File: src/rtl/unidade_busca.sv
// rtl/unidade_busca.sv - instruction fetch unit with one outstanding request and a 2-entry {pc, instr} buffer
module unidade_busca #(
   parameter logic [31:0] RESET_PC = 32'h0000_0000
) (
   input  logic        clk,
   input  logic        reset,
   output logic        imem_req,
   output logic [31:0] imem_addr,
   input  logic        imem_ready,
   input  logic        imem_rvalid,
   input  logic [31:0] imem_rdata,
   input  logic        redirect,
   input  logic [31:0] redirect_pc,
   output logic        out_valid,
   input  logic        out_ready,
   output logic [31:0] out_instr,
   output logic [31:0] out_pc,
   output logic [6:0]  out_opcode,
   output logic [2:0]  out_funct3,
   output logic [6:0]  out_funct7
);

   typedef enum logic [1:0] {S_REQ, S_WAIT, S_FLUSH} state_t;

   state_t      r_state;
   state_t      w_next;
   logic [31:0] r_fetch_pc;
   logic [31:0] r_tag;
   logic [31:0] r_pc    [2];
   logic [31:0] r_instr [2];
   logic        r_head;
   logic [1:0]  r_count;
   logic        w_hs;
   logic        w_push;
   logic        w_pop;
   logic        w_wr_idx;
   logic        w_unused;

   assign w_unused  = ^redirect_pc[1:0];
   assign w_wr_idx  = r_head ^ r_count[0];
   assign imem_addr = r_fetch_pc;

   // Outputs are forced to their reset values combinationally so they are clean in the first reset cycle.
   assign out_valid  = (r_count != 2'd0) && !reset;
   assign out_pc     = reset ? 32'd0 : r_pc[r_head];
   assign out_instr  = reset ? 32'd0 : r_instr[r_head];
   assign out_opcode = out_instr[6:0];
   assign out_funct3 = out_instr[14:12];
   assign out_funct7 = out_instr[31:25];

   always_ff @(posedge clk) begin
      if (reset) begin
         r_state <= S_REQ;
      end else begin
         r_state <= w_next;
      end
   end

   always_comb begin
      w_next = r_state;
      case (r_state)
         S_REQ:   if (w_hs) w_next = redirect ? S_FLUSH : S_WAIT;
         S_WAIT:  if (imem_rvalid) w_next = S_REQ;
                  else if (redirect) w_next = S_FLUSH;
         S_FLUSH: if (imem_rvalid) w_next = S_REQ;
         default: w_next = S_REQ;
      endcase
   end

   always_comb begin
      imem_req = (r_state == S_REQ) && (r_count != 2'd2) && !reset;
      w_hs     = imem_req && imem_ready;
      w_push   = (r_state == S_WAIT) && imem_rvalid && !redirect;
      w_pop    = out_valid && out_ready && !redirect;
   end

   always_ff @(posedge clk) begin
      if (reset) begin
         r_fetch_pc <= RESET_PC;
         r_tag      <= 32'd0;
         r_head     <= 1'b0;
         r_count    <= 2'd0;
         for (int i = 0; i < 2; i++) begin
            r_pc[i]    <= 32'd0;
            r_instr[i] <= 32'd0;
         end
      end else begin
         if (redirect) begin
            r_fetch_pc <= {redirect_pc[31:2], 2'b00};
         end else if (w_hs) begin
            r_fetch_pc <= r_fetch_pc + 32'd4;
         end
         if (w_hs) begin
            r_tag <= r_fetch_pc;
         end
         if (redirect) begin
            r_head  <= 1'b0;
            r_count <= 2'd0;
         end else begin
            if (w_push) begin
               r_pc[w_wr_idx]    <= r_tag;
               r_instr[w_wr_idx] <= imem_rdata;
            end
            if (w_pop) begin
               r_head <= ~r_head;
            end
            r_count <= r_count + {1'b0, w_push} - {1'b0, w_pop};
         end
      end
   end

endmodule

File: config.mk
export PLATFORM = asap7
export DESIGN_NAME = unidade_busca
export DESIGN_NICKNAME = d
export VERILOG_FILES = /design/src/rtl/unidade_busca.sv
export SDC_FILE = /design/constraint.sdc
export NUM_CORES = 1
export LEC_CHECK = 0
export BUFFER_PORTS_ARGS = -buffer_cell BUFx2_ASAP7_75t_R
export CAP_MARGIN = 30
export CORE_MARGIN = 2.5
export CORE_UTILIZATION = 57
export CORNER = BC
export CTS_CLUSTER_SIZE = 16
export DETAILED_ROUTE_END_ITERATION = 8
export PLACE_DENSITY = 0.84
export SLEW_MARGIN = 10
export SYNTH_ARGS = -nofsm -noshare
export SYNTH_HDL_FRONTEND = slang
export SYNTH_SLANG_ARGS = --single-unit
File: constraint.sdc
# times in ps, capacitances in fF
create_clock -name clk -period 300 [get_ports clk]
set_clock_uncertainty 10 [all_clocks]
set_input_delay 60 -clock clk [delete_from_list [all_inputs] [get_ports clk]]
set_output_delay 60 -clock clk [all_outputs]
set_load 5 [all_outputs]
==> impl_metrics.py, run 1 <==
metrics = {
    "power_and_ir_drop": {
        "powerDensity_mw_per_mm2": 13400,
        "ir_drop_v": 0.00502,
        "power.leakage_nw": 106,
        "power_mw": 2.08,
    },
    "critical_path": {
        "r2r_start": "imem_addr[5]",
        "crit_path_end_kind": "output pin",
        "r2r_slack_ps": 46,
        "critPathMaxFanout": 60,
        "reg2reg_to": "imem_addr[31]",
        "criticalPathCategory": "in -> out",
        "startpoint_type": "input port",
        "critPathArrivalTime_ps": 232,
        "rr_worst_depth": 5,
        "cp_data_required_time_ps": 230,
    },
    "outcome": {
        "violations": "setup timing",
        "status": "finished, violations left",
    },
    "final_layout": {
        "area_delta_synth_final_pct": 16.4,
        "fillers": 1141,
        "fin_nets": 1275,
        "layout_common_cells": "BUFx2 (218), DFFHQNx1 (189), NAND2x1 (108)",
        "fin_area_um2": 156,
        "diodes": 0,
        "layout_commonest_cell": "BUFx2",
        "final_cells": 1328,
        "postLayoutCoreUtil_pct": 68.8,
        "drive_above_1_share_pct": 40.1,
    },
    "route": {
        "via_per_inst": 7.61,
        "wl_per_cell_um": 2.32,
        "m2_length_um": 1070,
        "drc": 0,
        "antenna_left": 0,
        "first_pass_iters": 4,
        "dr_wl_m3_um": 1450,
        "num_vias": 10100,
        "routed.top_layer": "M5",
        "totalWireLength_um": 3080,
        "drt_iter0_markers": 316,
        "wl_m4_um": 433,
    },
    "grt": {
        "overflow": 0,
        "grt_max_degree": 64,
        "gr-usage-all-layers_pct": 8.57,
        "grt_pass1_wl_um": 4600,
        "grt_pass1_vias": 8854,
    },
    "worst_hold_path": {
        "min_path_type": "in -> reg",
        "hold_depth": 2,
        "hold_end": "r_instr[0][30]",
        "hp-start": "imem_rdata[30]",
    },
    "synthesis": {
        "synth_cell_types": 33,
        "ys_seq_area_share_pct": 41.4,
        "syn_avg_cell_area_um2": 0.128,
        "synth_cells": 1043,
        "yosys_register_bits": 190,
        "yosysWarnings": 1,
        "syn-cell-area_um2": 134,
    },
    "sta": {
        "clock.fmax_mhz": 3310,
        "slew-limit-headroom_pct": 65.8,
        "tightest_slew_ps": 109,
        "hold_slack_ps": 2.64,
        "rsz0062_at_grt": "no",
        "tns_ps": -18.4,
        "worst_slack_ps": -2.37,
        "layout_min_cycle_time_ps": 302,
        "post-route-period-util_pct": 101,
        "setup_viol": 10,
        "drv_slew": 0,
        "finalHoldViolCount": 0,
    },
    "floorplan": {
        "chipHeight_um": 20.3,
        "core-area_um2": 226,
        "fp.dieArea_um2": 413,
        "start_util_pct": 59.1,
        "die_x_um": 20.3,
        "pin_count": 185,
        "row_count": 55,
    },
    "placed_design": {
        "port_buffers": 178,
        "placed_cells": 1252,
        "dpl_worst_slack_ps": 26.7,
        "gp_congestion": 0.567,
        "dp_hpwl_um": 2210,
        "place_area_um2": 146,
    },
    "clocking": {
        "htree_levels": 4,
        "cts_tree": "built",
        "cts_root_buf": "BUFx4",
        "clock_sinks": 190,
        "cts.path.max_buffers": 2,
        "cts-buffers-inserted": 17,
        "insertion_delay_ps": 64,
        "clk_pin_slew_ps": 14,
    },
    "job": {
        "maxCapViolCount": 0,
    },
}
-- synth_stat cells --
| cell | instances | area share, % |
|---|---|---|
| AND2x2 | 7 | 0.46 |
| AND3x1 | 11 | 0.72 |
| AND4x1 | 2 | 0.15 |
| AND5x1 | 1 | 0.087 |
| AO21x1 | 37 | 2.4 |
| AO221x1 | 3 | 0.33 |
| AO22x1 | 12 | 1.2 |
| AO32x1 | 21 | 1.8 |
| AOI21x1 | 5 | 0.44 |
| AOI22x1 | 1 | 0.11 |
| BUFx2 | 107 | 5.8 |
| BUFx3 | 6 | 0.39 |
| DFFHQNx1 | 190 | 41 |
| INVx1 | 108 | 3.5 |
| NAND2x1 | 109 | 7.1 |
| NAND3x1 | 1 | 0.12 |
| NOR2x1 | 20 | 1.3 |
| NOR3x1 | 2 | 0.24 |
| OA211x2 | 92 | 8.0 |
| OA21x2 | 69 | 5.3 |
| OA31x2 | 2 | 0.33 |
| OAI21x1 | 101 | 8.8 |
| OAI22x1 | 3 | 0.33 |
| OR2x2 | 13 | 0.85 |
| OR2x4 | 1 | 0.087 |
| OR3x1 | 84 | 5.5 |
| OR3x4 | 2 | 0.20 |
| OR4x1 | 17 | 1.3 |
| OR4x2 | 4 | 0.35 |
| OR5x1 | 4 | 0.35 |
| TIELOx1 | 1 | 0.033 |
| XNOR2x2 | 4 | 0.48 |
| XOR2x2 | 3 | 0.36 |
-- kinds of logic after synthesis --
kind of cell,Yosys count,synth area share [%]
other cells,1,0.0327
flops,190,41.4
buf+inv,221,9.76
simple gates,278,18.8
compound gates,346,29.1
xor+xnor,7,0.840
-- registers in the layout, summed over array words and instances (netlist names), named ones only --
signal     flops
imem_addr     30
r_count        2
r_head         1
r_instr       64
r_pc          60
r_state        2
r_tag         30
-- where the power goes --
part	internal, mW	total [mW]	switching (mW)
registers	0.985	1.02	0.0356
logic	0.0857	0.193	0.108
clock network	0.509	0.866	0.357
total	1.58	2.08	0.500
-- worst max path at each step --
| stage | slack, ps | to | start |
|---|---|---|---|
| final | -2 | out_funct3[2] | reset |
| after global routing | 0.5 | out_funct7[6] | register |
| after CTS | 0.06 | out_pc[13] | register |
| after detailed placement | 27 | out_funct7[6] | reset |
| after global placement | 28 | out_funct7[6] | reset |
| after floorplan | 15 | out_instr[25] | reset |
-- area by class of cell --
cell class,count,area [µm²],share of cell area [%]
repair buffers,253,20.7,13.3
multi-input cells,631,65.4,42.1
clock inverters,6,0.481,0.309
well taps,110,3.21,2.06
flip-flops and latches,190,55.4,35.6
clock buffers,26,5.37,3.45
inverters,108,4.74,3.05
tie cells,4,0.175,0.112
-- routing by layer --
layer / GRT usage, % / vias up
M1: - / 3902
M2: 18.5 / 5374
M3: 16.3 / 705
M4: 4.38 / 126
M5: 2.75 / 0
M6: 0 / 0
M7: 0 / -
-- critical path, stage by stage --
cell,delay [ps]
BUFx2,25
INVx2,16
BUFx6f,21
OA211x2,56
BUFx2,21
-- timing repair --
item	in CTS	in global routing
pin swaps	0	0
hold buffers	13	28
gates resized for setup	3	12
gates cloned	0	3
setup endpoints to repair	17	19
hold endpoints to repair	13	46
setup buffers	0	0
No activity file was read; power rests on OpenSTA's default activity.
==> run 2, diff against run 1 <==
==> constraint.sdc (replaced) <==
# times in ps, capacitances in fF
create_clock -name clk -period 300 [get_ports clk]
set_clock_uncertainty 10 [all_clocks]
set_input_delay 15 -clock clk [delete_from_list [all_inputs] [get_ports clk]]
set_output_delay 15 -clock clk [all_outputs]
set_load 5 [all_outputs]
==> impl_metrics.py, run 2 (synthesis results as in run 1) <==
metrics = {
    "outcome": {
        "status": "completed",
    },
    "placed_design": {
        "dp_hpwl_um": 2190,
        "gp_congestion": 0.581,
        "port_buffers": 178,
        "dpl_worst_slack_ps": 47.0,
    },
    "critical_path": {
        "crit_path_end_kind": "output pin",
        "criticalPathCategory": "in -> out",
        "cp_data_required_time_ps": 275,
        "critPathArrivalTime_ps": 270,
        "startpoint_type": "input port",
        "rr_worst_depth": 7,
        "critPathMaxFanout": 144,
    },
    "floorplan": {
        "pin_count": 185,
        "start_util_pct": 59.1,
        "die_x_um": 20.3,
        "core-area_um2": 226,
        "fp.dieArea_um2": 413,
        "row_count": 55,
        "chipHeight_um": 20.3,
    },
    "route": {
        "via_per_inst": 7.32,
        "routed.top_layer": "M5",
        "drc": 0,
        "m2_length_um": 1140,
        "first_pass_iters": 4,
        "drt_iter0_markers": 339,
        "antenna_left": 0,
        "wl_per_cell_um": 2.26,
        "dr_wl_m3_um": 1780,
        "totalWireLength_um": 3570,
        "num_vias": 11500,
        "wl_m4_um": 498,
    },
    "clocking": {
        "postCtsSetupBuffers": 0,
        "insertion_delay_ps": 64,
        "cts.repair.resized": 0,
        "htree_levels": 4,
        "cts_tree": "built",
        "cts-buffers-inserted": 17,
        "ctsHoldBuffers": 257,
        "cts.path.max_buffers": 2,
        "clk_pin_slew_ps": 15,
        "cts_root_buf": "BUFx4",
        "clock_sinks": 190,
    },
    "final_layout": {
        "layout_commonest_cell": "BUFx2",
        "layout_common_cells": "BUFx2 (473), DFFHQNx1 (189), NAND2x1 (108)",
        "largest-register": "r_instr",
        "fillers": 969,
        "drive_above_1_share_pct": 50.1,
        "diodes": 0,
        "area_delta_synth_final_pct": 29.3,
        "fin_nets": 1521,
        "largest_reg_flops": 64,
        "top_regs": "r_instr x64, r_pc x60",
    },
    "sta": {
        "post-route-period-util_pct": 98.5,
        "tns_ps": 0,
        "worst_slack_ps": 4.55,
        "layout_min_cycle_time_ps": 295,
        "tightest_slew_ps": 242,
        "clock.fmax_mhz": 3380,
        "slew-limit-headroom_pct": 24.3,
        "setup_viol": 0,
        "drv_slew": 0,
        "finalHoldViolCount": 0,
        "rsz0062_at_grt": "no",
    },
    "grt": {
        "overflow": 0,
        "grt_pass1_vias": 10300,
        "grt_max_degree": 145,
        "gr-usage-all-layers_pct": 9.96,
        "grt_pass1_wl_um": 5350,
    },
    "power_and_ir_drop": {
        "ir_drop_v": 0.00488,
        "powerDensity_mw_per_mm2": 12600,
        "power.leakage_nw": 115,
    },
    "worst_hold_path": {
        "hold_depth": 6,
        "min_path_type": "in -> reg",
    },
    "job": {
        "maxCapViolCount": 0,
    },
}
run 2: changes by cell type in the layout (fill, tap and decap cells not counted), moves of 2 or more:
cell	previous run	this run
INVx5	0	2
BUFx4f	3	0
BUFx12f	3	0
BUFx2	218	473
BUFx3	17	14
run 2: area by class of cell:
| cell class | instances | area (µm²) | area share (%) |
|---|---|---|---|
| clock inverter | 8 | 0.933 | 0.540 |
| sequential | 190 | 55.4 | 32.1 |
| inverter | 108 | 4.74 | 2.74 |
| tap | 110 | 3.21 | 1.86 |
| timing repair buffer | 499 | 37.6 | 21.8 |
| tie | 4 | 0.175 | 0.101 |
| clock buffer | 24 | 5.29 | 3.06 |
| multi-input combinational | 631 | 65.4 | 37.9 |
run 2: layer usage:
| metal | vias to the layer above | global-route usage [%] |
|---|---|---|
| M7 | - | 0 |
| M6 | 0 | 0 |
| M5 | 0 | 2.64 |
| M4 | 147 | 4.39 |
| M3 | 944 | 20.8 |
| M2 | 6042 | 20.4 |
| M1 | 4395 | - |
run 2: through the flow:
step | utilization [%] | power, mW | area, µm² | hold WS (ps) | std cells
floorplan | - | 1.18 | 134 | 7.62 | 1046
global placement | 64.2 | 1.23 | 145 | 19.5 | 1249
detailed placement | 64.2 | 1.23 | 145 | 19.8 | 1249
CTS | 75.3 | 2.16 | 170 | -33.4 | 1538
global route | 76.4 | 2.21 | 173 | 1.14 | 1574
finish | 76.4 | 2.18 | 173 | 2.06 | 1574
run 2: report_power, final:
group / switching [mW] / internal [mW] / leakage (nW)
sequential: 0.0354 / 0.985 / 31.3
clock: 0.375 / 0.518 / 5.67
combinational: 0.128 / 0.134 / 78.1
total: 0.539 / 1.64 / 115
run 2: path summary, 6_finish.rpt:
path,from,endpoint,slack (ps)
max,reset,out_opcode[2],5
min,redirect_pc[4],imem_addr[4],2
max reg2reg,r_state[1],r_instr[1][4],21
min reg2reg,r_tag[7],r_pc[0][7],28
run 2: critical path, cell delays in order:
cell and delay, ps:
BUFx2 10, BUFx2 12, BUFx2 21, INVx2 9
BUFx6f 24, OA211x2 81, BUFx2 22
==> run 3, diff against run 2 <==
BUFFER_PORTS_ARGS = unset   (was -buffer_cell BUFx2_ASAP7_75t_R)
CORE_UTILIZATION = 63   (was 57)
DONT_BUFFER_PORTS = 1   (was unset)
PLACE_DENSITY = 0.83   (was 0.84)
==> impl_metrics.py, run 3 (synthesis results as in run 1) <==
metrics = {
    "final_layout": {
        "layout_common_cells": "BUFx2 (355), DFFHQNx1 (189), NAND2x1 (108)",
        "final_cells": 1446,
        "area_delta_synth_final_pct": 21.8,
        "fin_area_um2": 163,
        "layout_commonest_cell": "BUFx2",
        "top_regs": "r_instr x64, r_pc x60",
        "fin_nets": 1397,
        "diodes": 0,
        "largest_reg_flops": 64,
        "largest-register": "r_instr",
        "drive_above_1_share_pct": 45.4,
    },
    "power_and_ir_drop": {
        "power_frac_seq_pct": 49.0,
        "power.share.switching_pct": 26.9,
        "combPwrFrac_pct": 11.6,
        "p_sw_uw": 560,
        "powerDensity_mw_per_mm2": 12800,
        "p_int_mw": 1.52,
        "power.leakage_nw": 107,
        "p_clk_share_pct": 39.4,
        "ir_drop_v": 0.00601,
    },
    "sta": {
        "worst_slack_ps": 10.7,
        "tns_ps": 0,
        "finalHoldViolCount": 0,
        "drv_slew": 0,
        "clock.fmax_mhz": 3460,
        "slew-limit-headroom_pct": 23.0,
        "setup_viol": 0,
        "layout_min_cycle_time_ps": 289,
        "tightest_slew_ps": 246,
        "post-route-period-util_pct": 96.4,
        "rsz0062_at_grt": "no",
    },
    "clocking": {
        "clk_pin_slew_ps": 15,
        "htree_levels": 4,
        "cts-buffers-inserted": 17,
        "postCtsSetupBuffers": 0,
        "insertion_delay_ps": 65,
        "cts_root_buf": "BUFx4",
        "clock_sinks": 190,
        "cts_tree": "built",
        "ctsHoldBuffers": 220,
        "cts.path.max_buffers": 2,
    },
    "placed_design": {
        "port_buffers": 0,
        "place_area_um2": 131,
        "dpl_worst_slack_ps": 37.7,
        "dp_hpwl_um": 1980,
        "placed_cells": 1059,
        "gp_congestion": 0.551,
    },
    "route": {
        "drt_iter0_markers": 369,
        "via_per_inst": 7.86,
        "routed.top_layer": "M5",
        "first_pass_iters": 4,
        "m2_length_um": 1130,
        "num_vias": 11400,
        "wl_per_cell_um": 2.54,
        "wl_m4_um": 543,
        "totalWireLength_um": 3670,
        "antenna_left": 0,
        "dr_wl_m3_um": 1820,
        "drc": 0,
    },
    "critical_path": {
        "cp_data_required_time_ps": 275,
        "path_cells": "BUFx6f, OA211x2",
        "max_stage_delay_ps": 81,
        "path_buf_inv": 1,
        "startpoint_type": "register",
        "criticalPathCategory": "reg -> out",
        "r2r_slack_ps": 16,
        "critPathArrivalTime_ps": 264,
        "crit_path_end_kind": "output pin",
        "critPathMaxFanout": 49,
        "r2r_start": "r_state[1]",
        "rr_worst_depth": 7,
        "cp_top_family": "flip-flops",
        "cp_slowest_cell": "DFFHQNx3",
        "reg2reg_to": "r_instr[0][14]",
    },
    "worst_hold_path": {
        "hold_depth": 7,
        "hp-start": "redirect_pc[6]",
        "min_path_type": "in -> reg",
        "hold_end": "imem_addr[6]",
    },
    "grt": {
        "grt_pass1_vias": 9082,
        "grt_pass1_wl_um": 4870,
        "gr-usage-all-layers_pct": 9.74,
        "overflow": 0,
        "grt_max_degree": 145,
    },
    "floorplan": {
        "die_x_um": 19.6,
        "row_count": 53,
        "core-area_um2": 208,
        "fp.dieArea_um2": 383,
        "pin_count": 185,
        "chipHeight_um": 19.6,
        "start_util_pct": 64.3,
    },
    "job": {
        "maxCapViolCount": 0,
    },
    "outcome": {
        "status": "completed",
    },
}
## run 3: final cells by class
| type | instances | area (µm²) |
|---|---|---|
| Clock buffer | 21 | 4.23 |
| Clock inverter | 11 | 1.60 |
| Fill cell | 834 | 45.1 |
| Inverter | 108 | 4.74 |
| Multi-Input combinational cell | 631 | 65.3 |
| Sequential cell | 190 | 55.4 |
| Tap cell | 106 | 3.09 |
| Tie cell | 4 | 0.175 |
| Timing Repair Buffer | 375 | 28.2 |
## run 3: tightest hold or removal path: stages
cell and delay (ps):
BUFx2 11, NAND2x1 6, BUFx2 12, OA31x2 13, BUFx2 12, NOR2x1 6
BUFx2 13
## run 3: routing by layer
layer  global-route usage, %  up-vias
M6                         0        0
M3                      19.3     1060
M2                      20.7     5974
M1                         -     4147
M7                         0        -
M5                      3.16        0
M4                      4.41      179
## run 3: through the flow
step                      total power, mW  hold WS [ps]  utilization (%)
after CTS                            2.03         -46.5             73.6
after global placement               1.18          7.80             63.0
after floorplan                      1.18          7.62                -
final                                2.08          2.73             78.3
after detailed placement             1.18          8.01             63.0
after global routing                 2.12          1.34             78.3
## run 3: how the worst max path moves through the flow
stage          cells past startpoint             end  slack, ps    startpoint
2_1_floorplan                      6   imem_addr[31]         64  imem_addr[5]
3_3_place_gp                       6  r_instr[0][17]         40    r_state[1]
3_5_place_dp                       6  r_instr[0][17]         38    r_state[1]
4_1_cts                            3   out_funct7[6]         23      register
5_1_grt                            3   out_opcode[4]          2      register
6_report                           2   out_funct7[6]         11      register
## run 3: power by group through the flow
stage	Combinational [mW]	Sequential, mW	Clock [mW]
after global routing	0.249	1.02	0.847
after CTS	0.188	1.02	0.823
final	0.242	1.02	0.822
after detailed placement	0.127	1.05	0
after global placement	0.126	1.05	0
after floorplan	0.137	1.04	0
